[src/rtl/pong_core_param_if.sv]
// Board-side signal bundle for the pong core: raw buttons in, LED bar and score outputs out.
interface pong_core_param_if #(
    parameter int unsigned N_LEDS  = 8,
    parameter int unsigned SCORE_W = 4
);
    logic               p1_btn;
    logic               p2_btn;
    logic               start;
    logic [N_LEDS-1:0]  led;
    logic [SCORE_W-1:0] p1_score;
    logic [SCORE_W-1:0] p2_score;
    logic [1:0]         winner;

    modport master (
        output p1_btn, p2_btn, start,
        input  led, p1_score, p2_score, winner
    );

    modport slave (
        input  p1_btn, p2_btn, start,
        output led, p1_score, p2_score, winner
    );
endinterface

[src/rtl/pong_core_param.sv]
// One-dimensional pong on an N-LED bar: debounced buttons, tick-enable ball stepping,
// per-return speed-up, serve alternation, scoring and a timed win flash.
module pong_core_param #(
    parameter int unsigned N_LEDS        = 8,
    parameter int unsigned WIN_SCORE     = 5,
    parameter int unsigned SCORE_W       = 4,
    parameter int unsigned TICK_DIV      = 10000000,
    parameter int unsigned MIN_DIV       = 2500000,
    parameter int unsigned SPEEDUP_SHIFT = 3,
    parameter int unsigned DB_CYCLES     = 16,
    parameter int unsigned FLASH_TOGGLES = 10
) (
    input  logic            clk,
    input  logic            rst,
    pong_core_param_if.slave io_bus
);
    localparam int unsigned POS_W = $clog2(N_LEDS);
    localparam int unsigned PER_W = $clog2(TICK_DIV + 1);
    localparam int unsigned DB_W  = $clog2(DB_CYCLES + 1);
    localparam int unsigned FT_W  = $clog2(FLASH_TOGGLES + 1);
    localparam int unsigned N_IN  = 3;

    localparam logic [POS_W-1:0] P1_END   = POS_W'(N_LEDS - 1);
    localparam logic [POS_W-1:0] P2_END   = POS_W'(0);
    localparam logic [POS_W-1:0] P1_SERVE = POS_W'(N_LEDS - 2);
    localparam logic [POS_W-1:0] P2_SERVE = POS_W'(1);

    typedef enum logic [2:0] {
        ST_IDLE,
        ST_SERVE,
        ST_PLAY,
        ST_POINT,
        ST_FLASH
    } state_t;

    // ------------------------------------------------------------------
    // Input conditioning: bit 0 = p1, bit 1 = p2, bit 2 = start
    // ------------------------------------------------------------------
    logic [N_IN-1:0] w_raw;
    logic [N_IN-1:0] r_sync1;
    logic [N_IN-1:0] r_sync2;
    logic [N_IN-1:0] r_db;
    logic [N_IN-1:0] r_db_d;
    logic [N_IN-1:0] r_press;
    logic [DB_W-1:0] r_db_cnt [N_IN];

    logic w_p1_press;
    logic w_p2_press;
    logic w_start_press;

    assign w_raw = {io_bus.start, io_bus.p2_btn, io_bus.p1_btn};

    // Level is accepted only after DB_CYCLES consecutive disagreeing samples.
    always_ff @(posedge clk or negedge rst) begin
        if (!rst) begin
            r_sync1 <= '0;
            r_sync2 <= '0;
            r_db    <= '0;
            r_db_d  <= '0;
            r_press <= '0;
            for (int i = 0; i < N_IN; i++) begin
                r_db_cnt[i] <= '0;
            end
        end else begin
            r_sync1 <= w_raw;
            r_sync2 <= r_sync1;
            r_db_d  <= r_db;
            r_press <= r_db & ~r_db_d;
            for (int i = 0; i < N_IN; i++) begin
                if (r_sync2[i] == r_db[i]) begin
                    r_db_cnt[i] <= '0;
                end else if (r_db_cnt[i] == DB_W'(DB_CYCLES - 1)) begin
                    r_db[i]     <= r_sync2[i];
                    r_db_cnt[i] <= '0;
                end else begin
                    r_db_cnt[i] <= r_db_cnt[i] + DB_W'(1);
                end
            end
        end
    end

    assign w_p1_press    = r_press[0];
    assign w_p2_press    = r_press[1];
    assign w_start_press = r_press[2];

    // ------------------------------------------------------------------
    // Game state
    // ------------------------------------------------------------------
    state_t             r_state;
    logic [POS_W-1:0]   r_pos;
    logic               r_dir;
    logic               r_serve_p1;
    logic [PER_W-1:0]   r_period;
    logic [PER_W-1:0]   r_tick_cnt;
    logic [FT_W-1:0]    r_flash_cnt;
    logic [N_LEDS-1:0]  r_led;
    logic [SCORE_W-1:0] r_p1_score;
    logic [SCORE_W-1:0] r_p2_score;
    logic [1:0]         r_winner;

    logic [PER_W-1:0]   w_tick_lim;
    logic               w_tick;
    logic [PER_W-1:0]   w_per_dec;
    logic [PER_W-1:0]   w_per_next;
    logic               w_rx_press;
    logic               w_at_rx_end;
    logic               w_return;
    logic               w_point;
    logic               w_step;
    logic [POS_W-1:0]   w_pos_step;

    function automatic logic [N_LEDS-1:0] onehot(input logic [POS_W-1:0] p);
        onehot = N_LEDS'(1) << p;
    endfunction

    function automatic logic [SCORE_W-1:0] sat_inc(input logic [SCORE_W-1:0] s);
        sat_inc = (s == SCORE_W'(WIN_SCORE)) ? s : s + SCORE_W'(1);
    endfunction

    // The flash always runs at the base rate, independent of the rally speed.
    assign w_tick_lim = (r_state == ST_FLASH) ? PER_W'(TICK_DIV - 1) : r_period - PER_W'(1);
    assign w_tick     = (r_tick_cnt == w_tick_lim);

    assign w_per_dec  = r_period - (r_period >> SPEEDUP_SHIFT);
    assign w_per_next = (w_per_dec < PER_W'(MIN_DIV)) ? PER_W'(MIN_DIV) : w_per_dec;

    // Only the player the ball is heading toward is listened to.
    assign w_rx_press  = r_dir ? w_p1_press : w_p2_press;
    assign w_at_rx_end = r_dir ? (r_pos == P1_END) : (r_pos == P2_END);
    assign w_return    = w_rx_press && w_at_rx_end;
    assign w_point     = w_rx_press ? !w_at_rx_end : (w_tick && w_at_rx_end);
    assign w_step      = !w_rx_press && w_tick && !w_at_rx_end;
    assign w_pos_step  = r_dir ? r_pos + POS_W'(1) : r_pos - POS_W'(1);

    always_ff @(posedge clk or negedge rst) begin
        if (!rst) begin
            r_state     <= ST_IDLE;
            r_pos       <= '0;
            r_dir       <= 1'b0;
            r_serve_p1  <= 1'b1;
            r_period    <= PER_W'(TICK_DIV);
            r_tick_cnt  <= '0;
            r_flash_cnt <= '0;
            r_led       <= '0;
            r_p1_score  <= '0;
            r_p2_score  <= '0;
            r_winner    <= 2'b00;
        end else begin
            unique case (r_state)
                ST_IDLE: begin
                    r_led      <= '0;
                    r_tick_cnt <= '0;
                    if (w_start_press) begin
                        r_state <= ST_SERVE;
                    end
                end

                ST_SERVE: begin
                    if (r_serve_p1) begin
                        r_pos <= P1_SERVE;
                        r_dir <= 1'b0;
                        r_led <= onehot(P1_SERVE);
                    end else begin
                        r_pos <= P2_SERVE;
                        r_dir <= 1'b1;
                        r_led <= onehot(P2_SERVE);
                    end
                    r_period   <= PER_W'(TICK_DIV);
                    r_tick_cnt <= '0;
                    r_state    <= ST_PLAY;
                end

                ST_PLAY: begin
                    r_tick_cnt <= w_tick ? '0 : r_tick_cnt + PER_W'(1);
                    if (w_return) begin
                        r_dir      <= ~r_dir;
                        r_tick_cnt <= '0;
                        r_period   <= w_per_next;
                    end else if (w_point) begin
                        // Receiver failed: the player the ball came from scores.
                        if (r_dir) begin
                            r_p2_score <= sat_inc(r_p2_score);
                        end else begin
                            r_p1_score <= sat_inc(r_p1_score);
                        end
                        r_led      <= '0;
                        r_tick_cnt <= '0;
                        r_state    <= ST_POINT;
                    end else if (w_step) begin
                        r_pos <= w_pos_step;
                        r_led <= onehot(w_pos_step);
                    end
                end

                ST_POINT: begin
                    if ((r_p1_score == SCORE_W'(WIN_SCORE)) ||
                        (r_p2_score == SCORE_W'(WIN_SCORE))) begin
                        r_winner    <= (r_p1_score == SCORE_W'(WIN_SCORE)) ? 2'b01 : 2'b10;
                        r_led       <= '1;
                        r_tick_cnt  <= '0;
                        r_flash_cnt <= '0;
                        r_state     <= ST_FLASH;
                    end else begin
                        r_serve_p1 <= ~r_serve_p1;
                        r_state    <= ST_IDLE;
                    end
                end

                ST_FLASH: begin
                    r_tick_cnt <= w_tick ? '0 : r_tick_cnt + PER_W'(1);
                    if (w_tick) begin
                        // The last inversion stays visible for a full tick before clearing.
                        if (r_flash_cnt == FT_W'(FLASH_TOGGLES)) begin
                            r_p1_score <= '0;
                            r_p2_score <= '0;
                            r_winner   <= 2'b00;
                            r_serve_p1 <= 1'b1;
                            r_led      <= '0;
                            r_state    <= ST_IDLE;
                        end else begin
                            r_led       <= ~r_led;
                            r_flash_cnt <= r_flash_cnt + FT_W'(1);
                        end
                    end
                end

                default: begin
                    r_state <= ST_IDLE;
                end
            endcase
        end
    end

    assign io_bus.led      = r_led;
    assign io_bus.p1_score = r_p1_score;
    assign io_bus.p2_score = r_p2_score;
    assign io_bus.winner   = r_winner;

endmodule

[src/flat_wrapper.sv]
// flat-port wrapper written by rule: the top's interface ports become plain ports
module pong_core_param_flat 
#(
    parameter int unsigned N_LEDS        = 8,
    parameter int unsigned WIN_SCORE     = 5,
    parameter int unsigned SCORE_W       = 4,
    parameter int unsigned TICK_DIV      = 10000000,
    parameter int unsigned MIN_DIV       = 2500000,
    parameter int unsigned SPEEDUP_SHIFT = 3,
    parameter int unsigned DB_CYCLES     = 16,
    parameter int unsigned FLASH_TOGGLES = 10
)
  (clk, rst, io_bus_p1_btn, io_bus_p2_btn, io_bus_start, io_bus_led, io_bus_p1_score, io_bus_p2_score, io_bus_winner);
  pong_core_param_if #(.N_LEDS(N_LEDS), .SCORE_W(SCORE_W)) io_bus_i ();
  input  logic clk;
  input  logic rst;
  input wire logic [$bits(io_bus_i.p1_btn)-1:0] io_bus_p1_btn;
  input wire logic [$bits(io_bus_i.p2_btn)-1:0] io_bus_p2_btn;
  input wire logic [$bits(io_bus_i.start)-1:0] io_bus_start;
  output wire logic [$bits(io_bus_i.led)-1:0] io_bus_led;
  output wire logic [$bits(io_bus_i.p1_score)-1:0] io_bus_p1_score;
  output wire logic [$bits(io_bus_i.p2_score)-1:0] io_bus_p2_score;
  output wire logic [$bits(io_bus_i.winner)-1:0] io_bus_winner;
  assign io_bus_i.p1_btn = io_bus_p1_btn;
  assign io_bus_i.p2_btn = io_bus_p2_btn;
  assign io_bus_i.start = io_bus_start;
  assign io_bus_led = io_bus_i.led;
  assign io_bus_p1_score = io_bus_i.p1_score;
  assign io_bus_p2_score = io_bus_i.p2_score;
  assign io_bus_winner = io_bus_i.winner;
  pong_core_param #(.N_LEDS(N_LEDS), .WIN_SCORE(WIN_SCORE), .SCORE_W(SCORE_W), .TICK_DIV(TICK_DIV), .MIN_DIV(MIN_DIV), .SPEEDUP_SHIFT(SPEEDUP_SHIFT), .DB_CYCLES(DB_CYCLES), .FLASH_TOGGLES(FLASH_TOGGLES)) u_core (.clk(clk), .rst(rst), .io_bus(io_bus_i));
endmodule
[config.mk]
export PLATFORM = asap7
export DESIGN_NAME = pong_core_param_flat
export DESIGN_NICKNAME = d
export VERILOG_FILES = /design/src/rtl/pong_core_param_if.sv /design/src/rtl/pong_core_param.sv /design/src/flat_wrapper.sv
export SDC_FILE = /design/constraint.sdc
export NUM_CORES = 1
export LEC_CHECK = 0
export BUFFER_PORTS_ARGS = -buffer_cell BUFx2_ASAP7_75t_R
export CAP_MARGIN = 20
export CORE_UTILIZATION = 55
export CORNER = WC
export DETAILED_ROUTE_END_ITERATION = 10
export PLACE_DENSITY_LB_ADDON = 0.05
export SETUP_SLACK_MARGIN = 2.0
export SYNTH_ARGS = -nofsm -noshare
export SYNTH_HDL_FRONTEND = slang
export SYNTH_SLANG_ARGS = --single-unit
[constraint.sdc]
# times in ps, capacitances in fF
create_clock -name clk -period 780 [get_ports clk]
set_clock_uncertainty 15 [all_clocks]
set_input_delay 78 -clock clk [delete_from_list [all_inputs] [get_ports clk]]
set_output_delay 78 -clock clk [all_outputs]
set_load 1 [all_outputs]
==> impl_metrics.env, run 1 <==
export IMPL_core_um2=230
export IMPL_syn_to_final_growth_pct=15.7
export IMPL_cts_buffers=9
export IMPL_grt_overflow_total=0
export IMPL_final_common_cell="BUFx2"
export IMPL_syn_area_per_cell_um2=0.132
export IMPL_htreeDepth=3
export IMPL_place_area_um2=141
export IMPL_ir_worst_vdd_v=0.00278
export IMPL_seq_power_share=0.160
export IMPL_slew_headroom=0.364
export IMPL_cp_max_fo=6
export IMPL_ys_types=50
export IMPL_p_leak_nw=1620
export IMPL_synth_seq_area_share=0.319
export IMPL_finalHoldViolations=0
export IMPL_synthesis_area_um2=128
export IMPL_slew_viol_final=0
export IMPL_required_ps=842
export IMPL_cp_slowest_cell="DFFASRHQNx1"
export IMPL_initial_core_util=0.558
export IMPL_fin_cells=1321
export IMPL_critPathArrivalTime_ps=853
export IMPL_path_class="flop to flop"
export IMPL_swShare=0.452
export IMPL_fin_crit_ps=791
export IMPL_fmax_mhz=1260
export IMPL_final_util=0.645
export IMPL_power_density_nw_per_um2=6960
export IMPL_hold_path_class="input port to async pin"
export IMPL_clkPwrFrac=0.074
export IMPL_tightest_slew_ps=203
export IMPL_grt_max_degree=48
export IMPL_viasPerCell=7.62
export IMPL_wl_per_cell_um=2.13
export IMPL_design_area_um2=149
export IMPL_rsz0062_at_grt="true"
export IMPL_gp_congestion=0.592
export IMPL_postRouteAntennaNets=0
export IMPL_synthCells=973
export IMPL_cts_sinks=108
export IMPL_cts_tree="done"
export IMPL_status="complete, but fails checks"
export IMPL_hpwl_mm=2.13
export IMPL_drt_total_wl_mm=2.82
export IMPL_slowest_delay_ps=98
export IMPL_start_kind="flop"
export IMPL_setup_violations=5
export IMPL_dp_cells=1256
export IMPL_portBuffers=22
export IMPL_grt_pass1_vias=8570
export IMPL_nNetsFinal=1210
export IMPL_power_switching_mw=0.467
export IMPL_drtIter0Drc=202
export IMPL_violations="setup timing"
export IMPL_crit_chain="BUFx3 -> AND5x2 -> BUFx6f -> NAND2x2 -> OR5x1 -> OAI21x1 -> XNOR2x2 -> OR5x1 -> OR4x1 -> OR2x2 -> OR4x1 -> XOR2x2 -> AND2x2"
export IMPL_cts_clk_slew_worst_paths_ps=55
export IMPL_antenna_cells=0
export IMPL_clockBufferDepth=2
export IMPL_cts_root_buf="BUFx4"
export IMPL_die_area_um2=299
export IMPL_num_io_pins=23
export IMPL_fp_dieH_um=17.3
export IMPL_layout_common_cells="BUFx2 (128), DFFASRHQNx1 (108), TIEHIx1 (108), INVx1 (83), AND2x2 (77)"
export IMPL_grt_pass1_wl_mm=4.38
export IMPL_maxCapViolCount=0
export IMPL_die_w_um=17.3
export IMPL_layout_setup_ws_ps=-11.4
export IMPL_crit_path_end_kind="flop"
export IMPL_internal_power_mw=0.565
export IMPL_grt_use_total=0.112
export IMPL_num_vias=10100
export IMPL_drtPass1Iterations=4
export IMPL_rows=56
export IMPL_pwr_share_comb=0.766
export IMPL_drc=0
export IMPL_period_share=1.01
export IMPL_yosys_register_bits=108
export IMPL_clk_latency_ps=105
export IMPL_synth_warnings=1
export IMPL_drive_above_1_share=0.404
power groups by stage:
stage	Clock, mW	Sequential [mW]	Combinational, mW
CTS	0.0773	0.166	0.767
detailed placement	0	0.169	0.749
global route	0.0811	0.168	0.824
global placement	0	0.169	0.748
finish	0.0761	0.166	0.792
floorplan	0	0.158	0.651
kinds of logic after synthesis:
kind of cell             share of synthesized area
flip-flops                                   0.319
other                                     0.000341
adder cells (fa/ha/maj)                    0.00772
XOR/XNOR                                    0.0975
AO/OA/AOI/OAI                                0.220
buffers and inverters                       0.0655
AND/OR/NAND/NOR                              0.290
final cells by class:
class                      count  area, µm²
timing repair buffer         169       13.8
tie                          108       4.72
inverter                      89       4.05
clock inverter                 7       1.52
clock buffer                   9      0.919
sequential                   108       40.9
multi-input combinational    719       79.4
tap                          112       3.27
fill                        1280       81.7
synthesized netlist by cell type (all sizes together):
library cell	n	area [µm²]
NAND3	9	1.44
AO211	2	0.467
AOI211	2	0.350
AND2	79	6.97
OA31	6	1.31
MAJ	6	0.787
AOI22	5	0.729
AND3	70	6.14
OR4	22	2.29
AO32	17	1.98
OA22	3	0.437
AOI21	9	1.05
OR2	27	2.39
NOR2	29	2.54
INV	89	3.98
AO222	1	0.175
XOR2	20	3.21
OR5	12	1.40
XNOR2	58	9.32
AO21	61	5.34
AND4	27	2.76
NOR3	9	1.44
OAI22	3	0.437
AO31	4	0.933
OAI21	23	2.68
AND5	6	0.875
AO22	8	1.05
FA	1	0.204
OA21	55	5.61
AO221	14	2.04
NAND2	59	5.22
TIEHI	1	0.0437
DFFASRHQN	108	40.9
OA211	24	2.80
OA221	1	0.233
AOI221	3	0.612
OR3	43	3.78
BUF	57	4.43
worst max-delay path: cells and delay by family, from the launching register on:
| family | cells | cell delay (ps) |
|---|---|---|
| flops | 1 | 98 |
| xor+xnor | 2 | 115 |
| buf+inv | 2 | 73 |
| simple gates | 8 | 438 |
| compound gates | 1 | 21 |
registers in the layout, indices dropped and copies added (netlist names), 4 cells and up:
register                flops
u_core.r_flash_cnt          4
u_core.io_bus.p2_score      4
u_core.io_bus.led           8
u_core.io_bus.p1_score      4
u_core.r_tick_cnt          24
u_core.r_period            24
u_core.r_db_cnt            15
routing by layer:
metal  wire length (µm)  up-vias  part of all wire  GRT usage
M7                    0        -                 0          0
M4                  296       30              0.11     0.0219
M1                    -     3787                 -          -
M6                    0        0                 0          0
M2                 1140     5598              0.41      0.291
M3                 1350      647              0.48      0.220
M5                   25        0            0.0089     0.0123
through the flow:
| step | hold slack [ps] | TNS [ps] | total power, mW | setup WS (ps) |
|---|---|---|---|---|
| after floorplan | 20.2 | -94.6 | 0.809 | -34.5 |
| after CTS | 13.0 | -22.8 | 1.01 | -6.24 |
| final | 14.3 | -20.3 | 1.03 | -11.4 |
| after detailed placement | 53.2 | -140 | 0.919 | -18.9 |
| after global placement | 52.4 | -59.8 | 0.918 | -10.3 |
| after global routing | 12.0 | -193 | 1.07 | -24.5 |
path summary, 6_finish.rpt:
path                                           startpoint                                 to  slack [ps]  cells past startpoint
setup / recovery           u_core.r_period[3]$_DFFE_PN0P_  u_core.r_flash_cnt[3]$_DFFE_PN0P_         -11                     13
max in group asynchronous                             rst    u_core.r_period[12]$_DFFE_PN1P_         578                      5
hold / removal                                        rst     u_core.r_period[7]$_DFFE_PN1P_          14                      4
hold reg to reg               u_core.r_sync1[1]$_DFF_PN0_        u_core.r_sync2[1]$_DFF_PN0_          49                      1
setup reg to reg           u_core.r_period[3]$_DFFE_PN0P_  u_core.r_flash_cnt[3]$_DFFE_PN0P_         -11                     13
min in group clk                             io_bus_start        u_core.r_sync1[2]$_DFF_PN0_          27                      4
repair_timing:
item                                    in CTS  in global routing
pin swaps                                   26                 39
endpoints found under the hold margin       46                  0
cloned                                       1                  1
endpoints found under the setup margin      32                 50
hold buffers                                13                  0
setup buffers                               11                 23
No activity file was read; power rests on OpenSTA's default activity.
==> run 2: changes to the inputs <==
--- a/config.mk
+++ b/config.mk
@@ -7,11 +7,12 @@
 export LEC_CHECK = 0
 export BUFFER_PORTS_ARGS = -buffer_cell BUFx2_ASAP7_75t_R
 export CAP_MARGIN = 20
-export CORE_UTILIZATION = 55
+export CORE_UTILIZATION = 57
 export CORNER = WC
 export DETAILED_ROUTE_END_ITERATION = 10
 export PLACE_DENSITY_LB_ADDON = 0.05
 export SETUP_SLACK_MARGIN = 2.0
+export SKIP_LAST_GASP = 1
 export SYNTH_ARGS = -nofsm -noshare
 export SYNTH_HDL_FRONTEND = slang
 export SYNTH_SLANG_ARGS = --single-unit
==> impl_metrics.env, run 2 (same netlist as run 1, synthesis figures left out) <==
export IMPL_postRouteAntennaNets=0
export IMPL_reg_top3="u_core.r_period x24, u_core.r_tick_cnt x24, u_core.r_db_cnt x15"
export IMPL_grt_max_degree=59
export IMPL_rows=55
export IMPL_status="complete, but fails checks"
export IMPL_fp_dieH_um=17.0
export IMPL_cts_clk_slew_worst_paths_ps=55
export IMPL_portBuffers=22
export IMPL_grt_pass1_vias=8614
export IMPL_swShare=0.452
export IMPL_cts_root_buf="BUFx4"
export IMPL_place_area_um2=142
export IMPL_drtPass1Iterations=4
export IMPL_syn_to_final_growth_pct=14.9
export IMPL_period_share=1.02
export IMPL_seq_power_share=0.161
export IMPL_ir_worst_vdd_v=0.00248
export IMPL_clk_latency_ps=103
export IMPL_drive_above_1_share=0.397
export IMPL_antenna_cells=0
export IMPL_tightest_slew_ps=212
export IMPL_htreeDepth=3
export IMPL_die_w_um=17.0
export IMPL_final_seq_area_um2=40.9
export IMPL_multi_input_area_um2=79.4
export IMPL_final_common_cell="BUFx2"
export IMPL_finalHoldViolations=0
export IMPL_slew_viol_final=0
export IMPL_critPathArrivalTime_ps=846
export IMPL_fin_crit_ps=794
export IMPL_viasPerCell=7.58
export IMPL_num_vias=9892
export IMPL_clockBufferDepth=2
export IMPL_required_ps=833
export IMPL_die_area_um2=289
export IMPL_grt_use_total=0.116
export IMPL_start_kind="flop"
export IMPL_num_io_pins=23
export IMPL_setup_violations=12
export IMPL_initial_core_util=0.578
export IMPL_fillers=1264
export IMPL_hpwl_mm=2.12
export IMPL_nNetsFinal=1196
export IMPL_pwr_share_comb=0.765
export IMPL_drt_total_wl_mm=2.73
export IMPL_cts_sinks=108
export IMPL_rsz0062_at_grt="true"
export IMPL_violations="setup timing"
export IMPL_path_class="flop to flop"
export IMPL_power_density_nw_per_um2=6930
export IMPL_crit_path_end_kind="flop"
export IMPL_drtIter0Drc=196
export IMPL_layout_common_cells="BUFx2 (117), DFFASRHQNx1 (108), TIEHIx1 (108), INVx1 (83), AND2x2 (77)"
export IMPL_internal_power_mw=0.559
export IMPL_fmax_mhz=1260
export IMPL_drc=0
export IMPL_gp_congestion=0.596
export IMPL_grt_pass1_wl_mm=4.34
export IMPL_slew_headroom=0.336
export IMPL_power_switching_mw=0.462
export IMPL_cts_tree="done"
export IMPL_cp_max_fo=7
export IMPL_cts_buffers=9
export IMPL_hold_path_class="input port to async pin"
export IMPL_wl_per_cell_um=2.10
export IMPL_core_um2=222
export IMPL_p_leak_nw=1590
export IMPL_layout_setup_ws_ps=-13.8
export IMPL_grt_overflow_total=0
export IMPL_clkPwrFrac=0.074
export IMPL_design_area_um2=148
export IMPL_maxCapViolCount=0
export IMPL_final_util=0.664
-- run 2: final cells by class --
| cell class | instances | share of cell area |
|---|---|---|
| multi-input cells | 719 | 0.538 |
| flip-flops and latches | 108 | 0.278 |
| repair buffers | 155 | 0.0853 |
| tie cells | 108 | 0.0320 |
| inverters | 89 | 0.0274 |
| well taps | 110 | 0.0217 |
| clock inverters | 7 | 0.0115 |
| clock buffers | 9 | 0.00623 |
-- run 2: path summary, 6_finish.rpt --
kind	slack (ps)	to	cells after the start	from
worst max-delay path	-14	u_core.r_period[19]$_DFFE_PN1P_	15	u_core.r_period[3]$_DFFE_PN0P_
worst min-delay path	13	u_core.io_bus.p1_score[2]$_DFFE_PN0P_	3	rst
worst max register to register	-14	u_core.r_period[19]$_DFFE_PN1P_	15	u_core.r_period[3]$_DFFE_PN0P_
worst min register to register	49	u_core.r_sync2[1]$_DFF_PN0_	1	u_core.r_sync1[1]$_DFF_PN0_
max in group asynchronous	534	u_core.r_press[2]$_DFF_PN0_	4	rst
min in group clk	27	u_core.r_sync1[0]$_DFF_PN0_	4	io_bus_p1_btn
-- run 2: what timing repair did --
action | in CTS | in global routing
endpoints found under the setup margin | 38 | 60
resized for setup | 5 | 12
setup buffers | 10 | 10
gates cloned | 1 | 1
hold buffers | 10 | 1
pin swaps | 15 | 22
hold endpoints to repair | 57 | 5
-- run 2: power by group through the flow --
stage | combinational (mW) | clock (mW) | sequential (mW)
3_5_place_dp | 0.753 | 0 | 0.168
5_1_grt | 0.815 | 0.0798 | 0.167
2_1_floorplan | 0.651 | 0 | 0.158
3_3_place_gp | 0.751 | 0 | 0.169
4_1_cts | 0.765 | 0.0761 | 0.165
6_report | 0.782 | 0.0754 | 0.165
-- run 2: critical path: stages (launching register included) --
cell and delay, ps:
DFFASRHQNx1 125, BUFx6f 42, INVx4 10, AND2x4 28, FAx1 29, MAJx2 52, OA211x2 58, OA31x2 42
OA21x2 52, OA211x2 53, OR4x1 65, AND3x1 34, AOI22x1 49, NOR2x1 34, BUFx6f 39, AOI221x1 25
-- run 2: routing by layer --
layer | share of wire | routed length [µm] | GRT usage | vias to the layer above
M7 | 0 | 0 | 0 | -
M6 | 0 | 0 | 0 | 0
M5 | 0.0084 | 23 | 0.0123 | 0
M4 | 0.095 | 260 | 0.0219 | 21
M3 | 0.48 | 1320 | 0.226 | 566
M2 | 0.41 | 1130 | 0.307 | 5547
M1 | - | - | - | 3758
-- run 2: metrics by stage --
| stage | setup WS, ps | total power [mW] | std cells | TNS (ps) | hold slack (ps) |
|---|---|---|---|---|---|
| global route | -32.8 | 1.06 | 1305 | -445 | 10.1 |
| floorplan | -34.5 | 0.809 | 1080 | -94.6 | 20.2 |
| CTS | -6.50 | 1.01 | 1293 | -23.8 | 2.28 |
| detailed placement | -11.6 | 0.922 | 1256 | -83.6 | 53.2 |
| global placement | -6.15 | 0.919 | 1256 | -22.6 | 52.5 |
| finish | -13.8 | 1.02 | 1305 | -76.6 | 13.1 |
==> run 3: changes to the inputs <==
--- a/config.mk
+++ b/config.mk
@@ -10,7 +10,7 @@
 export CORE_UTILIZATION = 57
 export CORNER = WC
 export DETAILED_ROUTE_END_ITERATION = 10
-export PLACE_DENSITY_LB_ADDON = 0.05
+export PLACE_DENSITY = 0.78
 export SETUP_SLACK_MARGIN = 2.0
 export SKIP_LAST_GASP = 1
 export SYNTH_ARGS = -nofsm -noshare
==> impl_metrics.env, run 3 (same netlist as run 1, synthesis figures left out) <==
export IMPL_status="complete, but fails checks"
export IMPL_violations="setup timing"
export IMPL_num_vias=10100
export IMPL_drtIter0Drc=260
export IMPL_nNetsFinal=1214
export IMPL_rows=55
export IMPL_drc=0
export IMPL_period_share=1.02
export IMPL_path_class="flop to flop"
export IMPL_grt_max_degree=69
export IMPL_m4WireLength_um=300
export IMPL_fmax_mhz=1260
export IMPL_initial_core_util=0.578
export IMPL_syn_to_final_growth_pct=15.4
export IMPL_wl_per_cell_um=2.04
export IMPL_rsz0062_at_grt="true"
export IMPL_portBuffers=22
export IMPL_cts_clk_slew_worst_paths_ps=52
export IMPL_num_io_pins=23
export IMPL_post_place_ws_ps=-8.50
export IMPL_grt_overflow_total=0
export IMPL_final_util=0.667
export IMPL_clk_latency_ps=103
export IMPL_finalHoldViolations=0
export IMPL_cp_max_fo=6
export IMPL_fin_cells=1322
export IMPL_clockBufferDepth=2
export IMPL_setup_violations=6
export IMPL_die_area_um2=289
export IMPL_reg_top3="u_core.r_period x24, u_core.r_tick_cnt x24, u_core.r_db_cnt x15"
export IMPL_drive_above_1_share=0.406
export IMPL_slew_headroom=0.308
export IMPL_slew_viol_final=0
export IMPL_postRouteAntennaNets=0
export IMPL_crit_path_end_kind="flop"
export IMPL_finalSetupTns_ps=-34.0
export IMPL_start_kind="flop"
export IMPL_drtPass1Iterations=4
export IMPL_holdWs_ps=3.02
export IMPL_gp_congestion=0.619
export IMPL_layout_common_cells="BUFx2 (133), DFFASRHQNx1 (108), TIEHIx1 (108), INVx1 (83), AND2x2 (77)"
export IMPL_fp_dieH_um=17.0
export IMPL_power_density_nw_per_um2=7020
export IMPL_hpwl_mm=2.10
export IMPL_power_total_mw=1.04
export IMPL_p_leak_nw=1610
export IMPL_core_um2=222
export IMPL_antenna_cells=0
export IMPL_dp_cells=1279
export IMPL_die_w_um=17.0
export IMPL_htreeDepth=3
export IMPL_cts_root_buf="BUFx4"
export IMPL_grt_pass1_vias=8758
export IMPL_fin_crit_ps=792
export IMPL_cts_sinks=108
export IMPL_tightest_slew_ps=221
export IMPL_drt_total_wl_mm=2.70
export IMPL_crit_chain="AND5x2 -> AND3x1 -> XNOR2x2 -> OA21x2 -> OR5x1 -> OR5x1 -> OR4x1 -> OR2x2 -> OR4x1 -> XOR2x2 -> AND2x2"
export IMPL_grt_use_total=0.113
export IMPL_grt_pass1_wl_mm=4.27
export IMPL_slowest_delay_ps=126
export IMPL_critPathArrivalTime_ps=850
export IMPL_final_common_cell="BUFx2"
export IMPL_required_ps=838
export IMPL_viasPerCell=7.62
export IMPL_cts_buffers=9
export IMPL_cp_slowest_cell="DFFASRHQNx1"
export IMPL_design_area_um2=148
export IMPL_layout_setup_ws_ps=-12.3
export IMPL_ir_worst_vdd_v=0.00280
export IMPL_maxCapViolCount=0
export IMPL_place_area_um2=143
export IMPL_wl_m3_mm=1.37
export IMPL_wl_m2_um=988
export IMPL_hold_path_class="input port to async pin"
export IMPL_cts_tree="done"
[run 3: cell types whose count changed in the layout (fill, tap and decap cells not counted), moves of 2 or more]
| cell | before | now |
|---|---|---|
| BUFx2 | 117 | 133 |
| CKINVDCx8 | 3 | 0 |
| BUFx10 | 0 | 2 |
| BUFx3 | 24 | 26 |
[run 3: critical path, delay by kind of cell (launching register included)]
kind / cells / cell delay, ps
flip-flops: 1 / 126
XOR/XNOR: 2 / 111
AND/OR/NAND/NOR: 8 / 473
AO/OA/AOI/OAI: 1 / 37
[run 3: routing by layer]
metal,share of wire,global-route usage
M6,0,0
M5,0.013,0.0152
M2,0.37,0.278
M4,0.11,0.0220
M3,0.51,0.234
M7,0,0
[run 3: power by group]
part / internal, mW / switching (mW)
Combinational: 0.416 / 0.381
Sequential: 0.135 / 0.0340
Clock: 0.0280 / 0.0446
[run 3: layout make-up]
class | instances | area [µm²]
multi-input combinational | 719 | 79.3
fill | 1202 | 73.9
sequential | 108 | 40.9
timing repair buffer | 173 | 14.0
tie | 108 | 4.72
inverter | 89 | 4.05
tap | 110 | 3.21
clock buffer | 11 | 1.33
clock inverter | 4 | 0.671
[run 3: path summary, 6_finish.rpt]
check	startpoint	to	slack, ps	depth (start not counted)
setup / recovery	u_core.r_period[3]$_DFFE_PN0P_	u_core.r_flash_cnt[3]$_DFFE_PN0P_	-12	11
setup reg to reg	u_core.r_period[3]$_DFFE_PN0P_	u_core.r_flash_cnt[3]$_DFFE_PN0P_	-12	11
max in group asynchronous	rst	u_core.r_period[12]$_DFFE_PN1P_	558	3
hold / removal	rst	u_core.io_bus.led[5]$_DFFE_PN0P_	3	2
min in group clk	io_bus_start	u_core.r_sync1[2]$_DFF_PN0_	32	4
hold reg to reg	u_core.r_sync1[2]$_DFF_PN0_	u_core.r_sync2[2]$_DFF_PN0_	52	1
[run 3: timing repair]
action,in CTS,in global routing
setup endpoints to repair,26,51
pin swaps,3,25
setup buffers,6,11
hold endpoints to repair,67,3
gates resized for setup,6,16
cloned,0,1
hold buffers,7,3
